## src/rtl/mult16_seq_pkg.sv

```systemverilog
// Shared constants for the sequential 16x16 multiplier: FSM states, widths and
// the per-pass operand-byte select and shift table.
package mult16_seq_pkg;

    localparam int NUM_PASSES = 4;
    localparam int OP_W       = 16;
    localparam int PROD_W     = 32;
    localparam int BYTE_W     = 8;
    localparam int SHIFT_W    = 5;

    typedef enum logic [1:0] {
        S_IDLE  = 2'd0,
        S_MUL   = 2'd1,
        S_DRAIN = 2'd2,
        S_DONE  = 2'd3
    } state_t;

    // Bit n set = pass n takes the high byte of that operand.
    localparam logic [NUM_PASSES-1:0] A_HI_SEL = 4'b1010;
    localparam logic [NUM_PASSES-1:0] B_HI_SEL = 4'b1100;

    localparam logic [NUM_PASSES-1:0][SHIFT_W-1:0] PASS_SHIFT = {5'd16, 5'd8, 5'd8, 5'd0};

endpackage

```

## src/rtl/multi_8.sv

```systemverilog
// Combinational 8x8 unsigned array multiplier, full 16-bit product.
// Zero latency, no handshake: the product follows the operands.
module multi_8 (
    input  logic [7:0]  a,
    input  logic [7:0]  b,
    output logic [15:0] p
);

    logic [15:0] prod;

    always_comb begin
        prod = '0;
        for (int i = 0; i < 8; i++) begin
            prod = prod + ({8'b0, a & {8{b[i]}}} << i);
        end
    end

    assign p = prod;

endmodule

```

## src/rtl/mult16_seq.sv

```systemverilog
// Sequential 16x16 unsigned multiplier, four passes through one 8x8 array; result 4 (5 with PP_REG)
// cycles after accept. in_ready is low for the whole operation; p holds in DONE until out_ready.
module mult16_seq
    import mult16_seq_pkg::*;
#(
    parameter bit PP_REG       = 1'b0,
    parameter bit OUT_HOLD_CLR = 1'b1
) (
    input  logic              clk,
    input  logic              rst,
    input  logic              in_valid,
    output logic              in_ready,
    input  logic [OP_W-1:0]   a,
    input  logic [OP_W-1:0]   b,
    output logic              out_valid,
    input  logic              out_ready,
    output logic [PROD_W-1:0] p,
    output logic              busy
);

    state_t              state;
    logic [1:0]          pass;
    logic [OP_W-1:0]     a_q;
    logic [OP_W-1:0]     b_q;
    logic [PROD_W-1:0]   acc;
    logic [OP_W-1:0]     pp_q;
    logic [SHIFT_W-1:0]  shift_q;

    logic [BYTE_W-1:0]   a_byte;
    logic [BYTE_W-1:0]   b_byte;
    logic [SHIFT_W-1:0]  shift;
    logic [OP_W-1:0]     pp;
    logic [PROD_W-1:0]   add_term;
    logic [PROD_W-1:0]   acc_sum;

    assign a_byte = A_HI_SEL[pass] ? a_q[15:8] : a_q[7:0];
    assign b_byte = B_HI_SEL[pass] ? b_q[15:8] : b_q[7:0];
    assign shift  = PASS_SHIFT[pass];

    multi_8 u_multi_8 (
        .a (a_byte),
        .b (b_byte),
        .p (pp)
    );

    // With PP_REG the adder sees last cycle's product, so it lags the byte muxes by one pass.
    assign add_term = PP_REG ? ({16'b0, pp_q} << shift_q) : ({16'b0, pp} << shift);
    assign acc_sum  = acc + add_term;

    always_ff @(posedge clk) begin
        if (rst) begin
            state     <= S_IDLE;
            pass      <= '0;
            a_q       <= '0;
            b_q       <= '0;
            acc       <= '0;
            pp_q      <= '0;
            shift_q   <= '0;
            in_ready  <= 1'b1;
            out_valid <= 1'b0;
            busy      <= 1'b0;
            p         <= '0;
        end else begin
            case (state)
                S_IDLE: begin
                    if (in_valid) begin
                        a_q      <= a;
                        b_q      <= b;
                        acc      <= '0;
                        pass     <= '0;
                        pp_q     <= '0;
                        shift_q  <= '0;
                        in_ready <= 1'b0;
                        busy     <= 1'b1;
                        state    <= S_MUL;
                    end
                end
                S_MUL: begin
                    pass <= pass + 2'd1;
                    acc  <= acc_sum;
                    if (PP_REG) begin
                        pp_q    <= pp;
                        shift_q <= shift;
                        if (pass == 2'd3) begin
                            state <= S_DRAIN;
                        end
                    end else if (pass == 2'd3) begin
                        p         <= acc_sum;
                        out_valid <= 1'b1;
                        state     <= S_DONE;
                    end
                end
                S_DRAIN: begin
                    acc       <= acc_sum;
                    p         <= acc_sum;
                    out_valid <= 1'b1;
                    state     <= S_DONE;
                end
                S_DONE: begin
                    if (out_ready) begin
                        out_valid <= 1'b0;
                        in_ready  <= 1'b1;
                        busy      <= 1'b0;
                        state     <= S_IDLE;
                        if (OUT_HOLD_CLR) begin
                            p <= '0;
                        end
                    end
                end
                default: begin
                    state <= S_IDLE;
                end
            endcase
        end
    end

endmodule

```

## config.mk

```make
export PLATFORM = ihp-sg13g2
export DESIGN_NAME = mult16_seq
export DESIGN_NICKNAME = d
export VERILOG_FILES = /design/src/rtl/mult16_seq_pkg.sv /design/src/rtl/multi_8.sv /design/src/rtl/mult16_seq.sv
export SDC_FILE = /design/constraint.sdc
export NUM_CORES = 1
export LEC_CHECK = 0
export BUFFER_PORTS_ARGS = -buffer_cell sg13g2_buf_2
export CORE_MARGIN = 20
export CORE_UTILIZATION = 41
export CTS_CLUSTER_DIAMETER = 120
export CTS_CLUSTER_SIZE = 8
export DETAILED_ROUTE_END_ITERATION = 8
export SLEW_MARGIN = 10
export SYNTH_ARGS = -nofsm -noshare
export SYNTH_HDL_FRONTEND = slang
export SYNTH_SLANG_ARGS = --single-unit
export TNS_END_PERCENT = 50
```

## constraint.sdc

```tcl
create_clock -name clk -period 5.8 [get_ports clk]
set_input_delay 1.16 -clock clk [delete_from_list [all_inputs] [get_ports clk]]
set_output_delay 1.16 -clock clk [all_outputs]
set_load 0.005 [all_outputs]
```

== Word-level counts from Yosys, hierarchy flattened ==
Cells that the tools add are included.
Word-level totals
  logic and storage cells: 74
  output and inout port bits: 35
  flip-flop bits (word level): 103
Operators by class
  $add $sub $neg: 9
  equality and inequality tests: 7
  shifts and indexed selects: 1
  reduce and logical (&&, ||, !) cells: 12
  multiplexer cells: 27
  order comparisons: 1
  bitwise gates (word level): 8
Operators with widths (count)
  32-bit 2-to-1 mux: 3
  32-bit one-hot mux with 3 select lines: 1
  8-bit AND: 8
  32-bit one-hot mux with 2 select lines: 1
  32-bit adder: 1
  16-bit by 5-bit << shifter with 32-bit output: 1
  16-bit by 10-bit adder with 16-bit output: 1
  16-bit by 11-bit adder with 16-bit output: 1
  16-bit by 12-bit adder with 16-bit output: 1
  16-bit by 13-bit adder with 16-bit output: 1
  16-bit by 14-bit adder with 16-bit output: 1
  16-bit by 15-bit adder with 16-bit output: 1
  8-bit 2-to-1 mux: 2
  8-bit by 9-bit adder with 10-bit output: 1
  5-bit binary-select mux with 2-bit select: 1
  3-bit AND reduction: 3
  2-bit 2-to-1 mux: 4
  2-bit one-hot mux with 4 select lines: 1
  1-bit 2-to-1 mux: 7
  2-bit equality test (second input constant): 3
  2-bit != test (second input constant): 3
  2-bit AND reduction: 3
  2-bit nonzero test: 3
  5-bit 2-to-1 mux: 1
  10 further kinds: 12

== Longest topological paths before layout ==
Gate-level depths: netlist (run 1).
  depth after elaboration: 15
  depth in mapped cells: 43
  mapped depth without buffers: 30

== By module ==
Synthesis (run 1) repeated with hierarchy kept, for this count alone.
Second synthesis, totals
  cells, all modules: 1466
  area total of the unflattened synthesis: 18414.8 µm²
By module, submodules not included
  mult16_seq: times used 1, cells an instance 879, sequential area each 5045.8 µm², area an instance 12516.8 µm²
  multi_8: times used 1, cells an instance 587, sequential area each 0.0 µm², area an instance 5897.9 µm²

== Least setup slack after synthesis (run 1) ==
OpenSTA, ideal clock, no wires.
  path kind: register -> register
  from: register pass[1]
  to: register p[30]
  buffers on the path: 12
  required time: 5.680 ns
  arrival: 4.874 ns
  setup time: 0.120 ns
  cell stages (with the launch flop): 43
  path slack: 0.806 ns
  path through: dfrbpq_1 -> buf_8 -> mux2_1 -> buf_2 -> and2_1 -> buf_2 -> nand3_1 -> buf_2 -> nand3_1 -> buf_1 -> a221oi_1 -> or4_1 -> buf_1 -> mux2_1 -> a21oi_1 -> xnor2_1 -> xnor2_1 -> a21o_1 -> [7 not listed] -> buf_1 -> a221oi_1 -> or4_1 -> o21ai_1 -> nand4_1 -> nand4_1 -> nand3_1 -> buf_4 -> o21ai_1 -> o21ai_1 -> o21ai_1 -> buf_4 -> and2_1 -> buf_8 -> a21oi_2 -> a221oi_1 -> mux2_1 -> nand2b_1
On the way
  word-level cells in the longest chain between the ends: 15
  elaborated cells between the ends (all ways): 30
  those cells by class: add/sub: 8; eq/ne: 2; shift: 1; mux: 10; bitwise: 8; reduce/logical: 1
RTL lines
  start, declared: line mult16_seq.sv:22  | logic [1:0] pass;
  start signal, assigned: line mult16_seq.sv:79  | pass <= pass + 2'd1;
  1-bit binary-select mux with 2-bit select, on equally long branches: line mult16_seq.sv:36, mult16_seq.sv:37
  1-bit 2-to-1 mux, on equally long branches: line mult16_seq.sv:36, mult16_seq.sv:37
  8-bit 2-to-1 mux, on equally long branches: line mult16_seq.sv:36, mult16_seq.sv:37
  8-bit AND: line multi_8.sv:14  | prod = prod + ({8'b0, a & {8{b[i]}}} << i);
  8-bit by 9-bit adder with 10-bit output: line multi_8.sv:14
  16-bit by 10-bit adder with 16-bit output: line multi_8.sv:14
  16-bit by 11-bit adder with 16-bit output: line multi_8.sv:14
  16-bit by 12-bit adder with 16-bit output: line multi_8.sv:14
  16-bit by 13-bit adder with 16-bit output: line multi_8.sv:14
  16-bit by 14-bit adder with 16-bit output: line multi_8.sv:14
  16-bit by 15-bit adder with 16-bit output: line multi_8.sv:14
  16-bit by 5-bit << shifter with 32-bit output: line mult16_seq.sv:47  | assign add_term = PP_REG ? ({16'b0, pp_q} << shift_q) : ({16'b0, pp} << shift);
  32-bit adder: line mult16_seq.sv:48  | assign acc_sum = acc + add_term;
  32-bit 2-to-1 mux: line mult16_seq.sv:87  | end else if (pass == 2'd3) begin
  32-bit one-hot mux with 3 select lines: line mult16_seq.sv:64  | case (state)
  end signal, assigned: line mult16_seq.sv:88  | p <= acc_sum;
  end signal, assigned: line mult16_seq.sv:95  | p <= acc_sum;
  end, declared: line mult16_seq.sv:17  | output logic [PROD_W-1:0] p,
Parallel ways exist; a longest one is shown, timed or not. The select of a mux whose other input is x is not followed.
A chain may end at the register's enable or synchronous reset.

== Worst setup path after layout (run 1) ==
  from: register pass[0]
  to: register p[30]
Same word-level chain as after synthesis.

==> results of run 1 <==
[sequential cells by signal, indices dropped and copies added (netlist names)]
name,flops
p,32
busy,1
state,2
a_q,16
b_q,16
out_valid,1
acc,32
in_ready,1
pass,2
[tightest hold or removal path, cell delays in order, from the launching register on]
cell	delay (ns)
dfrbpq_1	0.17
nand2_1	0.03
a21oi_1	0.06
[cells in the final DEF (no fill, tap or decap), drive strengths merged, types with 14 or more instances in the layout]
cell,count
a21o,33
a21oi,130
a221oi,38
a22oi,75
and2,57
and3,20
buf,262
dfrbpq,103
inv,51
mux2,28
nand2,218
nand2b,31
nand3,52
nand3b,18
nand4,16
nor2,160
nor2b,14
nor3,32
nor4,20
o21ai,91
or2,19
tiehi,103
xnor2,95
xor2,42
[power by group through the flow]
stage / sequential [uW] / clock [uW] / combinational [uW]
final: 993 / 639 / 243
after global routing: 994 / 679 / 269
after CTS: 993 / 655 / 229
after detailed placement: 1000 / 0 / 227
after global placement: 1000 / 0 / 223
after floorplan: 998 / 0 / 170
[layout make-up]
type,count,area [um2],share of cell area [%]
sequential,103,5048,23.88
multi-input combinational,1215,12310,58.22
timing repair buffer,245,2005,9.487
clock inverter,9,48.99,0.2318
inverter,42,230.4,1.090
clock buffer,17,749.3,3.546
tie,103,747.5,3.537
[logic make-up after synthesis]
logic type,synth area share (%)
buffers and inverters,6.952
AO/OA/AOI/OAI,20.54
flip-flops,27.23
other,0.03916
AND/OR/NAND/NOR,31.77
multiplexers,2.741
XOR/XNOR,10.73
[path summary, 6_finish.rpt]
kind	start	endpoint	slack, ns
worst max-delay path	pass[0]$_SDFFE_PP0P_	p[30]$_SDFFE_PP0P_	0.31
worst min register to register	b_q[2]$_SDFFE_PP0P_	b_q[2]$_SDFFE_PP0P_	0.30
worst min-delay path	b_q[2]$_SDFFE_PP0P_	b_q[2]$_SDFFE_PP0P_	0.30
worst max register to register	pass[0]$_SDFFE_PP0P_	p[30]$_SDFFE_PP0P_	0.31
[metrics by stage]
step	setup TNS [ns]	cell area, um2	setup slack [ns]	utilization, %
floorplan	0	19270	0.8058	-
global placement	0	19730	0.1365	44.73
detailed placement	-0.02895	19730	-0.01779	44.73
CTS	0	20570	0.03424	46.64
global route	-0.1891	21130	-0.06829	47.91
finish	0	21130	0.3080	47.91
[synthesized netlist by cell type, drive strengths merged (32+ instances only)]
master  instances
nand2         218
a221oi         38
a21o           33
a22oi          75
xor2           42
xnor2          95
buf           125
nand3          52
o21ai          91
nor2          160
dfrbpq        103
a21oi         130
and2           57
inv            42
nor3           32
[per-layer routing]
layer   routed length [um]  track usage (%)  vias to the layer above  share of wire (%)
Metal3               18530            13.47                      280                 45
Metal2               21280            20.28                     4920                 52
Metal4                1480          0.08790                        4                3.6
Metal5                  10                0                        -              0.024
Metal1                   -                -                     5593                  -
[what timing repair did]
action / in CTS / in global routing
pin swaps: 3 / 28
gates resized for setup: 0 / 35
endpoints found under the setup margin: 3 / 12
setup buffers: 4 / 53
==> results.json, run 1 <==
{
  "status": "finished with violations",
  "violations": "max-fanout violations",
  "power_switching_uw": 384.1,
  "syn_area_um2": 18530,
  "grt.total_usage_pct": 8.280,
  "initial_utilization_pct": 42.02,
  "die_w_um": 252.6,
  "final_net_count": 1763,
  "area_growth_syn_to_layout_pct": 14.03,
  "critPathArrivalTime_ns": 5.67,
  "antenna_found_initial": 0,
  "grt_max_degree": 17,
  "p_sw_share_pct": 20.48,
  "fin_skew_ns": 0.008371,
  "fin_crit_ns": 5.492,
  "required_ns": 5.98,
  "ant_nets": 0,
  "power_uw": 1876,
  "cp_common_cell": "a221oi_1",
  "synth_top_area_share_pct": 27.23,
  "synth_top_area_cell": "dfrbpq_1",
  "synth.ff_latch_count": 103,
  "netlist-cell-type-count": 34,
  "rows": 55,
  "comb_power_share_pct": 13.0,
  "drv_fanout": 1,
  "post-dp-hpwl_mm": 33.21,
  "drcViolationCount": 0,
  "clock_latency_ns": 0.30,
  "worst_hold_slack_ns": 0.3014,
  "setup-violations-final": 0,
  "detail_route.wl_per_cell_um": 23.82,
  "path_class": "flip-flop to flip-flop",
  "cts.sinks": 103,
  "synthTopCellsByArea": "dfrbpq_1, nand2_1, xnor2_1",
  "clk_pin_slew_ns": 0.03,
  "grt_pass1_wl_mm": 64.67,
  "crit_family": "simple AND/OR/NAND/NOR gates",
  "htree_levels": 4,
  "place.gp.congestion": 0.4982,
  "grt_pass1_vias": 10390,
  "die-area_um2": 63810,
  "fmax_ghz": 0.1821,
  "final_cells": 1734,
  "cap_violations": 0,
  "cp_num_cells": 35,
  "peakVddDrop_uv": 1947,
  "clockPowerShare_pct": 34.1,
  "syn_inst": 1486,
  "worst_hold_path_type": "flip-flop to flip-flop",
  "dr.pass1.iters": 5,
  "viasPerCell": 6.227,
  "slowest_delay_ns": 0.25,
  "seqPwrFrac_pct": 53.0,
  "path_buf_inv": 5,
  "dp_cells": 1651,
  "timing.slew.headroom_pct": 83.22,
  "ff2ff_path_depth": 35,
  "gr-total-overflow": 0,
  "slowest_stage": "nor3_2",
  "critPathLaunchType": "flip-flop",
  "critical_path.max_fanout": 8,
  "tritoncts": "done",
  "core_um2": 44110,
  "diodes": 0,
  "power.density_nw_per_um2": 88.76,
  "ys_warn_count": 1,
  "min_period_over_period_pct": 94.69,
  "chipHeight_um": 252.6,
  "synth_flop_cell": "dfrbpq_1",
  "final_hold_viol_count": 0,
  "slew_viol_final": 0,
  "yosysSeqAreaShare_pct": 27.23,
  "p_leak_uw": 1.513,
  "avgSynthCellArea_um2": 12.47,
  "worstMarginPinSlew_ns": 0.4207,
  "nFillCells": 2746,
  "cts_root_buffer": "buf_8",
  "p_int_uw": 1490,
  "wl_mm": 41.31,
  "drive_gt1_share_pct": 8.939,
  "taps": 0,
  "hold_path_depth": 2,
  "cts_made_buffers": 17,
  "drt-initial-drc-count": 696,
  "vias": 10800,
  "clock_path_buffers": 2,
  "end_kind": "flip-flop",
  "port_buffers": 70,
  "hold_buffers": 0,
  "design.portCount": 71
}
(Power assumes the default switching activity.)
==> inputs of run 2 (changes only) <==
CORE_MARGIN = not set   (was 20)
==> results.json, run 2 (synthesized netlist as in run 1, its figures left out) <==
{
  "power_switching_uw": 386.8,
  "status": "finished with violations",
  "path_class": "flip-flop to flip-flop",
  "stdcell_area_um2": 21470,
  "seqPwrFrac_pct": 52.9,
  "hold_buffers": 0,
  "fin_skew_ns": 0.01873,
  "clock_path_buffers": 2,
  "die-area_um2": 61310,
  "dp_cells": 1657,
  "core_um2": 44110,
  "chipHeight_um": 247.6,
  "grt_pass1_wl_mm": 64.84,
  "critical_path.max_fanout": 8,
  "drcViolationCount": 0,
  "fmax_ghz": 0.1807,
  "place.gp.congestion": 0.5029,
  "rows": 55,
  "worst_hold_path_type": "flip-flop to flip-flop",
  "postPlaceCellArea_um2": 19760,
  "p_sw_share_pct": 20.56,
  "p_leak_uw": 1.493,
  "slew_viol_final": 0,
  "viasPerCell": 6.195,
  "cts.sinks": 103,
  "antenna_found_initial": 0,
  "r2r_setup_slack_ns": 0.27,
  "worst_hold_slack_ns": 0.3019,
  "slowest_stage": "dfrbpq_2",
  "largestRegisters": "acc x32, p x32",
  "path_buf_inv": 17,
  "dr.pass1.iters": 5,
  "clockPowerShare_pct": 34.0,
  "cap_violations": 0,
  "slowest_delay_ns": 0.25,
  "clock_latency_ns": 0.31,
  "taps": 0,
  "die_w_um": 247.6,
  "htree_levels": 4,
  "grt_pass1_vias": 10410,
  "end_kind": "flip-flop",
  "critPathLaunchType": "flip-flop",
  "r2r-start": "pass[0]$_SDFFE_PP0P_",
  "crit_family": "simple AND/OR/NAND/NOR gates",
  "timing.slew.headroom_pct": 81.79,
  "drive_gt1_share_pct": 9.808,
  "vias": 10990,
  "violations": "max-fanout violations",
  "final_net_count": 1803,
  "fin_crit_ns": 5.533,
  "port_buffers": 70,
  "wl_mm": 41.62,
  "power.density_nw_per_um2": 87.62,
  "final_cell_mix": "nand2_1, buf_1, nor2_1, a21oi_1, tiehi",
  "cts_root_buffer": "buf_8",
  "setup.worst_path.start": "pass[0]$_SDFFE_PP0P_",
  "area_growth_syn_to_layout_pct": 15.82,
  "ant_nets": 0,
  "cts_made_buffers": 17,
  "hold_start": "p[31]$_SDFFE_PP0P_",
  "setup-violations-final": 0,
  "required_ns": 5.97,
  "drt-initial-drc-count": 655,
  "clk_pin_slew_ns": 0.03,
  "tritoncts": "done",
  "diodes": 0,
  "detail_route.wl_per_cell_um": 23.46,
  "comb_power_share_pct": 13.1,
  "design.portCount": 71,
  "final_common_cell": "nand2_1",
  "drv_fanout": 1,
  "finish.utilization_pct": 48.67,
  "p_int_uw": 1493,
  "peakVddDrop_uv": 2240,
  "post-dp-hpwl_mm": 32.83,
  "min_period_over_period_pct": 95.40,
  "gr-total-overflow": 0,
  "final_cells": 1774,
  "final_hold_viol_count": 0,
  "grt_max_degree": 17,
  "cp_common_cell": "buf_1",
  "grt.total_usage_pct": 8.705,
  "worstMarginPinSlew_ns": 0.4566,
  "critPathArrivalTime_ns": 5.71,
  "initial_utilization_pct": 42.02
}
run 2: cell types whose count changed in the layout (fill, tap and decap cells not counted), sizes merged:
| cell | delta |
|---|---|
| buf | +40 |
run 2: final cells by class:
cell class | instances | area (um2)
Sequential cell | 103 | 5049
Tie cell | 103 | 747.5
Timing Repair Buffer | 285 | 2297
Clock buffer | 17 | 749.3
Multi-Input combinational cell | 1215 | 12350
Clock inverter | 9 | 48.99
Inverter | 42 | 228.6
Fill cell | 2749 | 22640
run 2: worst min-delay path, delay by kind of cell (launching register included):
family,cells,cell delay [ns]
flip-flops,1,0.18
AO/OA/AOI/OAI,1,0.04
AND/OR/NAND/NOR,1,0.05
run 2: per-stage QoR:
step | setup TNS [ns] | setup slack [ns] | total power (uW)
after global placement | 0 | 0.2211 | 1227
after global routing | -0.8469 | -0.2519 | 1952
after CTS | 0 | 0.008087 | 1879
final | 0 | 0.2669 | 1881
after floorplan | 0 | 0.8058 | 1168
after detailed placement | -0.02390 | -0.01561 | 1230
run 2: timing repair:
| action | 4_1_cts | 5_1_grt |
|---|---|---|
| endpoints found under the setup margin | 4 | 12 |
| pin swaps | 2 | 61 |
| setup buffers | 1 | 90 |
| resized for setup | 0 | 63 |
run 2: layer usage:
metal	wire length, um	vias to the layer above	GRT usage, %
Metal3	18380	311	14.01
Metal5	21	-	0
Metal1	-	5666	-
Metal2	21400	5010	21.55
Metal4	1814	3	0.007089
run 2: final timing paths:
| check | endpoint | cells after the start |
|---|---|---|
| min reg2reg | p[31]$_SDFFE_PP0P_ | 2 |
| min | p[31]$_SDFFE_PP0P_ | 2 |
| max | p[24]$_SDFFE_PP0P_ | 43 |
| max reg2reg | p[24]$_SDFFE_PP0P_ | 43 |
run 2: power groups by stage:
stage / registers, uW / clock network (uW) / logic [uW]
6_report: 994 / 640 / 247
5_1_grt: 995 / 683 / 273
4_1_cts: 994 / 656 / 229
3_5_place_dp: 1000 / 0 / 226
3_3_place_gp: 1000 / 0 / 223
2_1_floorplan: 998 / 0 / 170
